**src/rtl/spq_fifo_ctrl_if.sv**
```systemverilog
// Handshake and single-port RAM bundle for spq_fifo_ctrl.
// The slave modport is the controller side; master is the producer/consumer/RAM environment.
interface spq_fifo_ctrl_if #(
  parameter int unsigned AW = 7,
  parameter int unsigned W  = 108
);
  logic          enq_valid;
  logic          enq_ready;
  logic [W-1:0]  enq_bits;
  logic          deq_valid;
  logic          deq_ready;
  logic [W-1:0]  deq_bits;
  logic [AW+1:0] count;
  logic [AW-1:0] RW0_addr;
  logic          RW0_en;
  logic          RW0_wmode;
  logic [W-1:0]  RW0_wmask;
  logic [W-1:0]  RW0_wdata;
  logic [W-1:0]  RW0_rdata;

  modport master (
    output enq_valid, enq_bits, deq_ready, RW0_rdata,
    input  enq_ready, deq_valid, deq_bits, count,
    input  RW0_addr, RW0_en, RW0_wmode, RW0_wmask, RW0_wdata
  );

  modport slave (
    input  enq_valid, enq_bits, deq_ready, RW0_rdata,
    output enq_ready, deq_valid, deq_bits, count,
    output RW0_addr, RW0_en, RW0_wmode, RW0_wmask, RW0_wdata
  );
endinterface

```
**src/rtl/spq_fifo_ctrl.sv**
```systemverilog
// Strict-order FIFO controller over a single-port RAM (1-cycle read) with a 2-entry output buffer.
// Define SPQ_BYPASS_EN to let enqueues skip the RAM when it is empty and nothing is in flight.
module spq_fifo_ctrl #(
  parameter int unsigned DEPTH = 128,
  parameter int unsigned AW    = 7,
  parameter int unsigned W     = 108
) (
  input logic            clock,
  input logic            reset_n,
  spq_fifo_ctrl_if.slave bus
);

  logic [AW-1:0] wr_ptr_q, wr_ptr_d;
  logic [AW-1:0] rd_ptr_q, rd_ptr_d;
  logic [AW:0]   ram_cnt_q, ram_cnt_d;
  logic          rd_pend_q, rd_pend_d;
  logic [1:0]    ob_cnt_q, ob_cnt_d;
  logic [W-1:0]  ob_q [2];
  logic [W-1:0]  ob_d [2];

  logic [1:0]    occ;
  logic          ram_empty, ram_full;
  logic          enq_fire, deq_fire;
  logic          bypass, ram_wr, rd_issue, push;
  logic [W-1:0]  push_data;

  assign occ       = ob_cnt_q + {1'b0, rd_pend_q};
  assign ram_empty = (ram_cnt_q == '0);
  assign ram_full  = (ram_cnt_q == (AW+1)'(DEPTH));

  // Block the producer while the RAM holds data but the buffer is starved, so the read wins.
  assign bus.enq_ready = reset_n && !ram_full && !(!ram_empty && occ == 2'd0);
  assign enq_fire      = bus.enq_valid && bus.enq_ready;

  assign bus.deq_valid = reset_n && (ob_cnt_q != 2'd0);
  assign bus.deq_bits  = ob_q[0];
  assign deq_fire      = bus.deq_valid && bus.deq_ready;

`ifdef SPQ_BYPASS_EN
  logic [1:0] ob_after_pop;
  assign ob_after_pop = ob_cnt_q - {1'b0, deq_fire};
  assign bypass       = enq_fire && ram_empty && !rd_pend_q && (ob_after_pop < 2'd2);
`else
  assign bypass = 1'b0;
`endif

  assign ram_wr   = enq_fire && !bypass;
  // A producer held off by enq_ready must not stall reads, so only an actual write blocks one.
  assign rd_issue = reset_n && !ram_empty && (occ < 2'd2) && !ram_wr;

  assign bus.RW0_en    = ram_wr || rd_issue;
  assign bus.RW0_wmode = ram_wr;
  assign bus.RW0_addr  = ram_wr ? wr_ptr_q : rd_ptr_q;
  assign bus.RW0_wdata = bus.enq_bits;
  assign bus.RW0_wmask = '1;

  assign bus.count = reset_n ? ({1'b0, ram_cnt_q} + (AW+2)'(rd_pend_q) + (AW+2)'(ob_cnt_q))
                             : '0;

  assign push      = rd_pend_q || bypass;
  assign push_data = rd_pend_q ? bus.RW0_rdata : bus.enq_bits;

  always_comb begin
    wr_ptr_d  = wr_ptr_q + AW'(ram_wr);
    rd_ptr_d  = rd_ptr_q + AW'(rd_issue);
    ram_cnt_d = ram_cnt_q + (AW+1)'(ram_wr) - (AW+1)'(rd_issue);
    rd_pend_d = rd_issue;
    ob_d[0]   = ob_q[0];
    ob_d[1]   = ob_q[1];
    ob_cnt_d  = ob_cnt_q;
    if (deq_fire) begin
      ob_d[0]  = ob_q[1];
      ob_cnt_d = ob_cnt_q - 2'd1;
    end
    // Pop first, then append, so a same-cycle capture lands behind the surviving entry.
    if (push) begin
      if (ob_cnt_d == 2'd0) begin
        ob_d[0] = push_data;
      end else begin
        ob_d[1] = push_data;
      end
      ob_cnt_d = ob_cnt_d + 2'd1;
    end
  end

  always_ff @(posedge clock) begin
    if (!reset_n) begin
      wr_ptr_q  <= '0;
      rd_ptr_q  <= '0;
      ram_cnt_q <= '0;
      rd_pend_q <= 1'b0;
      ob_cnt_q  <= '0;
    end else begin
      wr_ptr_q  <= wr_ptr_d;
      rd_ptr_q  <= rd_ptr_d;
      ram_cnt_q <= ram_cnt_d;
      rd_pend_q <= rd_pend_d;
      ob_cnt_q  <= ob_cnt_d;
    end
  end

  always_ff @(posedge clock) begin
    ob_q[0] <= ob_d[0];
    ob_q[1] <= ob_d[1];
  end

endmodule

```
**src/flat_wrapper.sv**
```systemverilog
// flat-port wrapper written by rule: the top's interface ports become plain ports
module spq_fifo_ctrl_flat 
#(
  parameter int unsigned DEPTH = 128,
  parameter int unsigned AW    = 7,
  parameter int unsigned W     = 108
)
  (clock, reset_n, bus_enq_valid, bus_enq_bits, bus_deq_ready, bus_RW0_rdata, bus_enq_ready, bus_deq_valid, bus_deq_bits, bus_count, bus_RW0_addr, bus_RW0_en, bus_RW0_wmode, bus_RW0_wmask, bus_RW0_wdata);
  spq_fifo_ctrl_if #(.AW(AW), .W(W)) bus_i ();
  input logic clock;
  input logic reset_n;
  input wire logic [$bits(bus_i.enq_valid)-1:0] bus_enq_valid;
  input wire logic [$bits(bus_i.enq_bits)-1:0] bus_enq_bits;
  input wire logic [$bits(bus_i.deq_ready)-1:0] bus_deq_ready;
  input wire logic [$bits(bus_i.RW0_rdata)-1:0] bus_RW0_rdata;
  output wire logic [$bits(bus_i.enq_ready)-1:0] bus_enq_ready;
  output wire logic [$bits(bus_i.deq_valid)-1:0] bus_deq_valid;
  output wire logic [$bits(bus_i.deq_bits)-1:0] bus_deq_bits;
  output wire logic [$bits(bus_i.count)-1:0] bus_count;
  output wire logic [$bits(bus_i.RW0_addr)-1:0] bus_RW0_addr;
  output wire logic [$bits(bus_i.RW0_en)-1:0] bus_RW0_en;
  output wire logic [$bits(bus_i.RW0_wmode)-1:0] bus_RW0_wmode;
  output wire logic [$bits(bus_i.RW0_wmask)-1:0] bus_RW0_wmask;
  output wire logic [$bits(bus_i.RW0_wdata)-1:0] bus_RW0_wdata;
  assign bus_i.enq_valid = bus_enq_valid;
  assign bus_i.enq_bits = bus_enq_bits;
  assign bus_i.deq_ready = bus_deq_ready;
  assign bus_i.RW0_rdata = bus_RW0_rdata;
  assign bus_enq_ready = bus_i.enq_ready;
  assign bus_deq_valid = bus_i.deq_valid;
  assign bus_deq_bits = bus_i.deq_bits;
  assign bus_count = bus_i.count;
  assign bus_RW0_addr = bus_i.RW0_addr;
  assign bus_RW0_en = bus_i.RW0_en;
  assign bus_RW0_wmode = bus_i.RW0_wmode;
  assign bus_RW0_wmask = bus_i.RW0_wmask;
  assign bus_RW0_wdata = bus_i.RW0_wdata;
  spq_fifo_ctrl #(.DEPTH(DEPTH), .AW(AW), .W(W)) u_core (.clock(clock), .reset_n(reset_n), .bus(bus_i));
endmodule
```
**config.mk**
```make
export PLATFORM = asap7
export DESIGN_NAME = spq_fifo_ctrl_flat
export DESIGN_NICKNAME = d
export VERILOG_FILES = /design/src/rtl/spq_fifo_ctrl_if.sv /design/src/rtl/spq_fifo_ctrl.sv /design/src/flat_wrapper.sv
export SDC_FILE = /design/constraint.sdc
export NUM_CORES = 1
export LEC_CHECK = 0
export BUFFER_PORTS_ARGS = -buffer_cell BUFx2_ASAP7_75t_R
export CAP_MARGIN = 20
export CORE_ASPECT_RATIO = 0.9
export CORE_MARGIN = 1.2
export CORE_UTILIZATION = 30
export CORNER = BC
export CTS_BUF_LIST = BUFx4_ASAP7_75t_R
export DETAILED_ROUTE_END_ITERATION = 8
export GPL_TIMING_DRIVEN = 1
export PLACE_DENSITY_LB_ADDON = 0.2
export SLEW_MARGIN = 20
export SYNTH_ARGS = -nofsm -noshare
export SYNTH_HDL_FRONTEND = slang
export SYNTH_SLANG_ARGS = --single-unit
```
**constraint.sdc**
```tcl
# times in ps, capacitances in fF
create_clock -name clock -period 580 [get_ports clock]
set_input_delay 58 -clock clock [delete_from_list [all_inputs] [get_ports clock]]
set_output_delay 58 -clock clock [all_outputs]
set_load 10 [all_outputs]
```
==> impl_results.md, run 1 <==
* Row cnt at 85
* Area Growth Syn to Fin at 9.38%
* Sequential share of the synthesized area at 39.4%
* Drt via density at 6.22
* Hold path endpoint: u_core.ob_q[0][59]
* Residual DRC at 0
* Mean post-synth cell area at 0.122 um^2
* Largest area contributor in the netlist: DFFHQNx1
* Reg-to-Reg End: u_core.ob_q[0][0]
* IO Port Bufs at 239
* Adder-cell share of the synthesized area at 0.343%
* Post-synth top area share at 39.4%
* Latest clock arrival within the worst-skew pair at 74 ps
* Nets at 1799
* Worst setup SP type: register
* Postcts setup bufs at 0
* CP max FO at 9
* Most frequent cells after synthesis: BUFx2 (398), DFFHQNx1 (241), NOR2x1 (220), AO21x1 (219), INVx1 (122)
* Reg2reg path depth at 7
* Worst Path Arrival at 372 ps
* Worst-path cell chain: INVx1 -> FAx1 -> FAx1 -> INVx1 -> OR3x1 -> OR3x2 -> NOR2x1 -> XNOR2x2 -> AND2x2 -> BUFx2
* Leakage power at 103 nW
* Global placer's final weighted congestion at 0.538
* # H-tree levels at 2
* Clk_skew at 5.99 ps
* Cells after synthesis at 1459
* Wire per inst at 2.06 um
* Final Power at 4.02 mW
* ANT nets after route at 0
* CP max-delay cell: DFFHQNx1
* Xor/xnor cell area share of the yosys netlist at 1.53%
* Max Clock Freq at 2.33 GHz
* Most common cell in the synthesized netlist: BUFx2
* Drt total wl at 3750 um
* Required @ worst endpoint at 522 ps
* Simple-gate area share of the yosys netlist at 15.2%
* RSZ-0062 raised after global routing: no
* Reg2reg start: u_core.ob_cnt_q[1]
* Compound-Gate Fraction of Synth Area at 23.6%
* TritonCTS Buffers at 44
* Hold path start: bus_RW0_rdata[59]
* Fin crit period at 430 ps
* Global Route Usage Sum at 6.13%
* # IOs at 564
* Area contributors post-synth: DFFHQNx1 (39%), BUFx2 (16%), AOI211x1 (11%), NOR2x1 (11%), AO21x1 (11%)
* Initial Util at 30.3%
* CTS Buffer Depth at 3
* Vias at 11300
* Largest net degree at the start of global routing at 67
* Final TNS setup at 0 ps
* CP Capture Type: output port
* Die Y at 25.5 um
* Share of cells above drive strength 1 at 32.0%
* Root Driver: BUFx4
* Vias in the first global route at 10800
* Post-synth top flop: DFFHQNx1
* Final hold vios at 0
* Mapped cell area at 179 um^2
* Die width at 28.1 um
* Max Cap Viol at 0
* Async SR Flop Fraction at 0%
* Hold-critical path depth at 3
* Antenna diode count at 0
* Clk pin slew, worst setup/hold paths at 14 ps
* Yosys cell types at 32
* Outcome: finished clean
* Worst Tran Pin Value at 194 ps
* Drt first pass iters at 3
* Count of pins over their slew limit at 0
* Pwr per Cell Area at 20600 nW/um^2
* Layout filler cell count at 2826
* Hold Crit Class: in2reg
* GR Overflow Total at 0
* Yosys reg bits at 241
* Synth Warn # at 1
* Tcrit/Tclk final at 74.1%
* Worst stage delay on the critical path at 61 ps
* CTS tree: done
* CTS sink cnt at 241
* Critical path type: reg2out
* FF-to-FF setup slack at 217 ps
* VDD IR max at 4490 uV
* Largest family of logic cells by synthesized area: compound AO/OA/AOI/OAI gates
* DIE AREA at 718 um^2
* First-pass GRT wire length at 5710 um
* Slew HR at 39.5%
* DR iter-0 viols at 210
* Final HPWL DP at 2730 um
* Final setup fails at 0
* Core ar. at 589 um^2
## routing by layer
metal / routed length [um] / track usage (%)
M5: 355 / 3.36
M6: 31 / 0.601
M4: 368 / 2.82
M2: 1530 / 13.9
M7: 0 / 0
M3: 1460 / 10.1
## critical path: cells and delay by family (launching register included)
family	cells	cell delay [ps]
xor gates and xnor gates	1	26
DFF	1	61
buffers and inverters	3	66
adders and majority gates	2	54
and+or+nand+nor	4	88
## what timing repair did
item                      in CTS  in global routing
hold buffers                 109                  0
hold endpoints to repair     217                  0
resized for setup              0                  0
## state kept, by name, indices dropped and copies added, names as in the netlist
| signal | flops |
|---|---|
| u_core.rd_ptr_q | 7 |
| u_core.ob_q | 216 |
| u_core.ram_cnt_q | 8 |
| u_core.rd_pend_q | 1 |
| u_core.ob_cnt_q | 2 |
| u_core.wr_ptr_q | 7 |
## per-stage QoR
step	util [%]	instance area [um^2]	hold slack (ps)	worst slack [ps]	std cells
after detailed placement	30.6	180	47.2	194	1634
after floorplan	-	183	45.4	244	1566
after global routing	33.2	195	1.80	132	1817
after global placement	30.4	179	47.3	196	1631
after CTS	33.2	195	3.74	144	1817
final	33.2	195	9.79	150	1817
## layout by cell type, fill, tap and decap left out, types with 5 or more instances in the layout
master,count
AOI21x1,9
OA21x2,11
BUFx3,15
BUFx4,68
XNOR2x2,11
BUFx6f,6
AND2x2,25
NAND2x1,9
OR4x1,5
TIEHIx1,108
AND3x1,19
BUFx2,348
DFFHQNx1,241
INVx1,122
AO21x1,219
XOR2x2,6
OR3x1,6
NOR2x1,220
OAI21x1,11
AOI211x1,110
## area by class of cell
| type | instances | area, um^2 | area share (%) |
|---|---|---|---|
| Timing Repair Buffer | 372 | 28.4 | 14.5 |
| Inverter | 124 | 5.48 | 2.81 |
| Clock buffer | 68 | 6.94 | 3.55 |
| Sequential cell | 241 | 70.3 | 36.0 |
| Tap cell | 213 | 6.21 | 3.18 |
| Multi-Input combinational cell | 685 | 72.8 | 37.3 |
| Tie cell | 108 | 4.72 | 2.42 |
| Clock inverter | 6 | 0.394 | 0.202 |
## worst max path at each step
stage                              startpoint                   to  slack, ps  depth (start not counted)
after global placement                reset_n   u_core.ob_q[0][56]        196                          7
after global routing         u_core.rd_pend_q         bus_count[7]        132                         10
after CTS                    u_core.rd_pend_q         bus_count[7]        144                         10
after detailed placement              reset_n   u_core.ob_q[0][56]        194                          7
final                        u_core.rd_pend_q         bus_count[7]        150                         10
after floorplan           u_core.ram_cnt_q[1]  u_core.ram_cnt_q[6]        244                         12
## power by group
part / internal (mW) / switching, mW / total (mW)
Sequential: 1.21 / 0.184 / 1.40
Clock: 0.280 / 0.238 / 0.518
Combinational: 0.777 / 1.33 / 2.11
## logic make-up (layout without fill, tap and decap cells)
logic type               Yosys count  count (layout)
flip-flops                       241             241
other                              1             108
XOR/XNOR                          17              17
adder cells (fa/ha/maj)            3               3
AND/OR/NAND/NOR                  302             302
AO/OA/AOI/OAI                    363             363
buffers and inverters            532             570
Power figures use the tool's default switching activity.
==> inputs of run 2 (changes only) <==
==> constraint.sdc (replaced) <==
# times in ps, capacitances in fF
create_clock -name clock -period 431 [get_ports clock]
set_input_delay 43.1 -clock clock [delete_from_list [all_inputs] [get_ports clock]]
set_output_delay 43.1 -clock clock [all_outputs]
set_load 10 [all_outputs]
==> run 2 against run 1 <==
Combinational power up 36%. Clock power grew 36%. Critical path depth unchanged. Total power grew 36%. Core utilization is 1.9 points higher. Clock-buffer cell count fell by 1. First-iteration DRC count is 40% lower. Cell count is 8.8% higher. Highest routed layer unchanged.
==> impl_results.md, run 2 (synthesis gave the netlist of run 1 again) <==
* # H-tree levels at 2 (unchanged)
* Antenna diode count at 0 (unchanged)
* FF-to-FF setup slack at 101 ps (-115 ps)
* ANT nets after route at 0 (unchanged)
* Worst-path cell chain: INVx1 -> FAx1 -> FAx1 -> INVx1 -> OR3x1 -> OR3x2 -> NOR2x1 -> XNOR2x2 -> AND2x2 -> BUFx2
* Core ar. at 589 um^2 (unchanged)
* Final setup fails at 0 (unchanged)
* Final hold vios at 0 (unchanged)
* CTS tree: done
* IO Port Bufs at 239 (unchanged)
* Critical path type: reg2out
* Max Clock Freq at 2.44 GHz
* Leakage power at 109 nW (+5.9%)
* Final cell count without fillers at 1977 (+8.8%)
* # IOs at 564 (unchanged)
* Largest net degree at the start of global routing at 74 (+10%)
* Final instance area at 206 um^2 (+5.7%)
* Clk pin slew, worst setup/hold paths at 13 ps (about the same)
* Fin crit period at 410 ps
* Global Route Usage Sum at 6.23% (+0.096 points)
* Nets at 1957 (+8.8%)
* DR iter-0 viols at 125 (-40%)
* Clk_skew at 5.14 ps (-0.842 ps)
* GR Overflow Total at 0 (unchanged)
* Worst Tran Pin Value at 183 ps (-10.5 ps)
* Hold-critical path depth at 4 (+1)
* Max reg flops at 216 (unchanged)
* Residual DRC at 0 (unchanged)
* Area Growth Syn to Fin at 15.6%
* CTS sink cnt at 241 (unchanged)
* Routed M2 length at 1520 um (-0.91%)
* Final HPWL DP at 2700 um (-0.86%)
* Pwr per Cell Area at 26400 nW/um^2 (+28%)
* Drt total wl at 3820 um (+2.0%)
* Row cnt at 85 (unchanged)
* Postcts setup bufs at 0 (unchanged)
* Hold path endpoint: u_core.ob_q[0][29]
* Share of cells above drive strength 1 at 38.2% (+6.2 points)
* Hold Crit Class: in2reg
* Tcrit/Tclk final at 95.1%
* Area post-placement at 179 um^2 (-0.37%)
* Slew HR at 42.8% (+3.3 points)
* Most common cell after layout, fill and taps aside: BUFx2
* Initial Util at 30.3% (unchanged)
* Drt via density at 6.05 (-2.7%)
* Drt first pass iters at 4 (+1)
* CP Capture Type: output port
* Worst setup SP type: register
* CP max FO at 9 (unchanged)
* Top flop regs: u_core.ob_q (216), u_core.ram_cnt_q (8)
* Vias at 12000 (+5.8%)
* CTS Buffer Depth at 3 (unchanged)
* VDD IR max at 5990 uV (+33%)
* Reg2reg path depth at 7 (unchanged)
* Worst stage delay on the critical path at 59 ps (about the same)
* Reg2reg start: u_core.ob_cnt_q[1]
* Routed length on M3 at 1520 um (+4.5%)
* Wire per inst at 1.93 um (-6.3%)
* Hold path start: bus_RW0_rdata[29]
* Cells after DPL at 1633 (-0.061%)
* Count of pins over their slew limit at 0 (unchanged)
* CP Launch Point: u_core.rd_pend_q
* TritonCTS Buffers at 45 (+2.3%)
* Required @ worst endpoint at 388 ps (-134 ps)
* Global placer's final weighted congestion at 0.536 (-0.43%)
* Outcome: finished clean
* Die Y at 25.5 um (unchanged)
* Most frequent cells in the layout: BUFx2 (506), DFFHQNx1 (241), NOR2x1 (220)
* Root Driver: BUFx4
* Die width at 28.1 um (unchanged)
* Final Power at 5.45 mW (+36%)
* Top reg by flops: u_core.ob_q
* Latest clock arrival within the worst-skew pair at 75 ps (about the same)
* Routed wl M4 at 405 um (+10%)
* Vias in the first global route at 11500 (+5.9%)
* Worst Path Arrival at 367 ps (-5 ps)
* DIE AREA at 718 um^2 (unchanged)
* CP max-delay cell: DFFHQNx1
* RSZ-0062 raised after global routing: no
* First-pass GRT wire length at 5860 um (+2.7%)
* Reg-to-Reg End: u_core.ob_q[0][46]
* CTS resizes at 0 (unchanged)
* # hold bufs at CTS at 228 (+110%)
* Final TNS setup at 0 ps (unchanged)
* Max Cap Viol at 0 (unchanged)
-- run 2: changes by cell type in the layout (fill, tap and decap cells not counted), sizes merged --
cell,before,now
BUF,440,596
INV,130,134
-- run 2: layer usage --
metal  GRT usage [%]  vias to the layer above  share of wire, %
M1                 -                     4849                 -
M7                 0                        -                 0
M2              13.7                     6043                40
M6             0.601                        0              0.81
M4              3.16                      386                11
M5              3.27                       90               8.9
M3              10.5                      585                40
-- run 2: how the worst max path moves through the flow --
| stage | end | slack, ps | cells past startpoint |
|---|---|---|---|
| global placement | bus_count[7] | 98 | 10 |
| CTS | bus_count[7] | 14 | 10 |
| floorplan | u_core.ram_cnt_q[6] | 95 | 12 |
| finish | bus_count[7] | 21 | 10 |
| detailed placement | bus_count[7] | 98 | 10 |
| global route | bus_count[7] | 2 | 10 |
-- run 2: per-stage QoR --
stage / worst slack (ps) / utilization (%) / hold WS [ps]
floorplan: 94.7 / - / 45.4
global placement: 98.2 / 30.5 / 46.8
detailed placement: 98.4 / 30.5 / 46.8
CTS: 14.5 / 34.6 / 0.00544
global route: 1.66 / 35.0 / 0.0159
finish: 20.9 / 35.0 / 7.01
-- run 2: final cells by class --
type                            instances  area, um^2
Fill cell                            2891         382
Multi-Input combinational cell        685        72.8
Sequential cell                       241        70.3
Timing Repair Buffer                  529        39.2
Clock buffer                           67        6.84
Tap cell                              213        6.21
Inverter                              124        5.48
Tie cell                              108        4.72
Clock inverter                         10       0.685
-- run 2: power breakdown --
part	switching, mW	internal (mW)
Sequential	0.248	1.63
Clock	0.329	0.375
Combinational	1.80	1.07
-- run 2: critical path: cells and delay by family (launching register included) --
| family | cells | cell delay (ps) |
|---|---|---|
| xor+xnor | 1 | 26 |
| flops | 1 | 59 |
| simple gates | 4 | 86 |
| buf+inv | 3 | 65 |
| fa+ha+maj | 2 | 52 |
==> inputs of run 3 (changes only) <==
==> constraint.sdc (replaced) <==
# times in ps, capacitances in fF
create_clock -name clock -period 350 [get_ports clock]
set_input_delay 35 -clock clock [delete_from_list [all_inputs] [get_ports clock]]
set_output_delay 35 -clock clock [all_outputs]
set_load 10 [all_outputs]
==> run 3 against run 2 <==
Register-to-register slack lost 57 ps. First-iteration DRC count rose by 42%. Clock skew shrank 0.49 ps. Highest routed layer unchanged. Total power up 31%. Critical path type unchanged. Sequential share of layout area is 2.3 points lower. Largest cell class unchanged. Hold slack worse by 1.3 ps.
==> impl_results.md, run 3 (synthesis gave the netlist of run 1 again) <==
* Wire per inst at 1.85 um (-4.3%)
* CP dominant cell by count: FAx1
* RSZ-0062 raised after global routing: yes
* Required @ worst endpoint at 315 ps (-73 ps)
* DR iter-0 viols at 177 (+42%)
* Fin crit period at 340 ps
* Most frequent cells in the layout: BUFx2 (675), DFFHQNx1 (237), AO21x1 (219), NOR2x1 (219), INVx1 (119)
* Critical path type: reg2out
* # IOs at 564 (unchanged)
* Antenna diode count at 0 (unchanged)
* # H-tree levels at 2 (unchanged)
* Slew HR at 37.1% (-5.7 points)
* Drt via density at 5.86 (-3.1%)
* Die width at 28.1 um (unchanged)
* CP bufs+invs at 3 (unchanged)
* Vias in the first global route at 12300 (+7.4%)
* CTS Buffer Depth at 3 (unchanged)
* Clk_skew at 4.65 ps (-0.489 ps)
* Max Clock Freq at 2.94 GHz
* Final Power at 7.15 mW (+31%)
* CTS tree: done
* Row cnt at 85 (unchanged)
* Final setup fails at 0 (unchanged)
* Initial Util at 30.3% (unchanged)
* Final hold vios at 0 (unchanged)
* Drt total wl at 4020 um (+5.1%)
* Cells after DPL at 1645 (+0.73%)
* Worst setup SP type: register
* Leakage power at 120 nW (+9.6%)
* IO Port Bufs at 239 (unchanged)
* Final HPWL DP at 2730 um (+1.0%)
* Tcrit/Tclk final at 97.1%
* Final worst setup slack at 10.2 ps (-10.7 ps)
* First-pass GRT wire length at 6140 um (+4.8%)
* CTS sink cnt at 241 (unchanged)
* TritonCTS Buffers at 45 (unchanged)
* Global placer's final weighted congestion at 0.537 (+0.28%)
* Top reg by flops: u_core.ob_q
* ANT nets after route at 0 (unchanged)
* Root Driver: BUFx4
* FF-to-FF setup slack at 45 ps (-57 ps)
* Share of cells above drive strength 1 at 44.7% (+6.5 points)
* Final cell count without fillers at 2171 (+9.8%)
* Clk pin slew, worst setup/hold paths at 14 ps (about the same)
* Most common cell after layout, fill and taps aside: BUFx2
* Top cell family by delay on the critical path: simple AND/OR/NAND/NOR gates
* Worst Tran Pin Value at 201 ps (+18.3 ps)
* CP Capture Type: output port
* Hold Crit Class: in2reg
* Worst Path Arrival at 305 ps (-62 ps)
* Die Y at 25.5 um (unchanged)
* CP max FO at 4 (-5)
* Register area at 70.3 um^2 (about the same)
* Max reg flops at 216 (unchanged)
* Worst-path cell chain: INVx3 -> FAx1 -> FAx1 -> INVx1 -> OR3x1 -> OR3x2 -> NOR2x2 -> XNOR2x2 -> AND2x4 -> BUFx12f
* Core ar. at 589 um^2 (unchanged)
* Residual DRC at 0 (unchanged)
* Layout filler cell count at 2900 (+0.31%)
* DIE AREA at 718 um^2 (unchanged)
* Nets at 2148 (+9.8%)
* Latest clock arrival within the worst-skew pair at 74 ps (about the same)
* Vias at 12700 (+6.4%)
* Drt first pass iters at 4 (unchanged)
* Worst slack, placed at 39.9 ps (-58.5 ps)
* Outcome: finished clean
* Global Route Usage Sum at 6.51% (+0.28 points)
* Count of pins over their slew limit at 0 (unchanged)
* Largest net degree at the start of global routing at 55 (-26%)
* Pwr per Cell Area at 32300 nW/um^2 (+22%)
* CP max-delay cell: DFFHQNx2
* Top flop regs: u_core.ob_q (216), u_core.ram_cnt_q (8)
* Worst stage delay on the critical path at 47 ps (-13 ps)
* Multi-input gate area at 72.9 um^2 (+0.16%)
* VDD IR max at 7440 uV (+24%)
* Area Growth Syn to Fin at 24.0%
* GR Overflow Total at 0 (unchanged)
* Max Cap Viol at 0 (unchanged)
-- run 3: cell count changes in the layout (fill, tap and decap cells not counted), sizes merged --
cell / before / now
INV: 134 / 133
BUF: 596 / 791
-- run 3: report_power, final --
group	internal, mW	leakage (nW)	switching, mW
clock network	0.487	5.79	0.409
logic	1.61	76.1	2.35
registers	2.01	37.7	0.275
total	4.11	120	3.04
-- run 3: through the flow --
stage | hold WS, ps | TNS, ps | utilization [%] | cell area, um^2
after global placement | 47.5 | 0 | 30.7 | 180
after CTS | -29.0 | -0.378 | 36.4 | 214
final | 5.71 | 0 | 37.6 | 221
after floorplan | 38.6 | 0 | - | 183
after global routing | 0.488 | -3.69 | 37.6 | 221
after detailed placement | 47.4 | 0 | 30.7 | 180
-- run 3: path summary, 6_finish.rpt --
path | start | end | cells after the start
worst max-delay path | u_core.ram_cnt_q[0] | bus_count[7] | 10
worst min-delay path | reset_n | u_core.ram_cnt_q[3] | 3
worst max register to register | u_core.ob_cnt_q[1] | u_core.ob_q[0][73] | 9
worst min register to register | u_core.ob_q[0][196] | u_core.ob_q[0][196] | 2
-- run 3: cell type report --
cell class | count | area share [%]
inverter | 124 | 2.52
clock inverter | 9 | 0.277
sequential | 241 | 31.8
tie | 108 | 2.13
clock buffer | 71 | 3.27
tap | 213 | 2.81
timing repair buffer | 720 | 24.3
multi-input combinational | 685 | 32.9
-- run 3: per-layer routing --
metal | wire length (um) | GRT usage (%)
M4 | 377 | 3.01
M3 | 1680 | 11.6
M6 | 31 | 0.601
M5 | 339 | 3.14
M2 | 1590 | 14.1
M7 | 0 | 0
-- run 3: repair_timing --
| action | CTS | global route |
|---|---|---|
| setup buffers | 5 | 3 |
| pin swaps | 4 | 6 |
| endpoints found under the setup margin | 12 | 8 |
| resized for setup | 10 | 7 |
| endpoints found under the hold margin | 220 | 50 |
| hold buffers | 348 | 90 |
-- run 3: worst reg2reg max path: stages, from the launching register on --
cell      delay [ps]
DFFHQNx2          54
BUFx3             23
INVx1             10
OA211x2           31
BUFx6f            20
BUFx6f            73
NOR2x1            46
AOI211x1          10
AO21x1            20
BUFx2             13
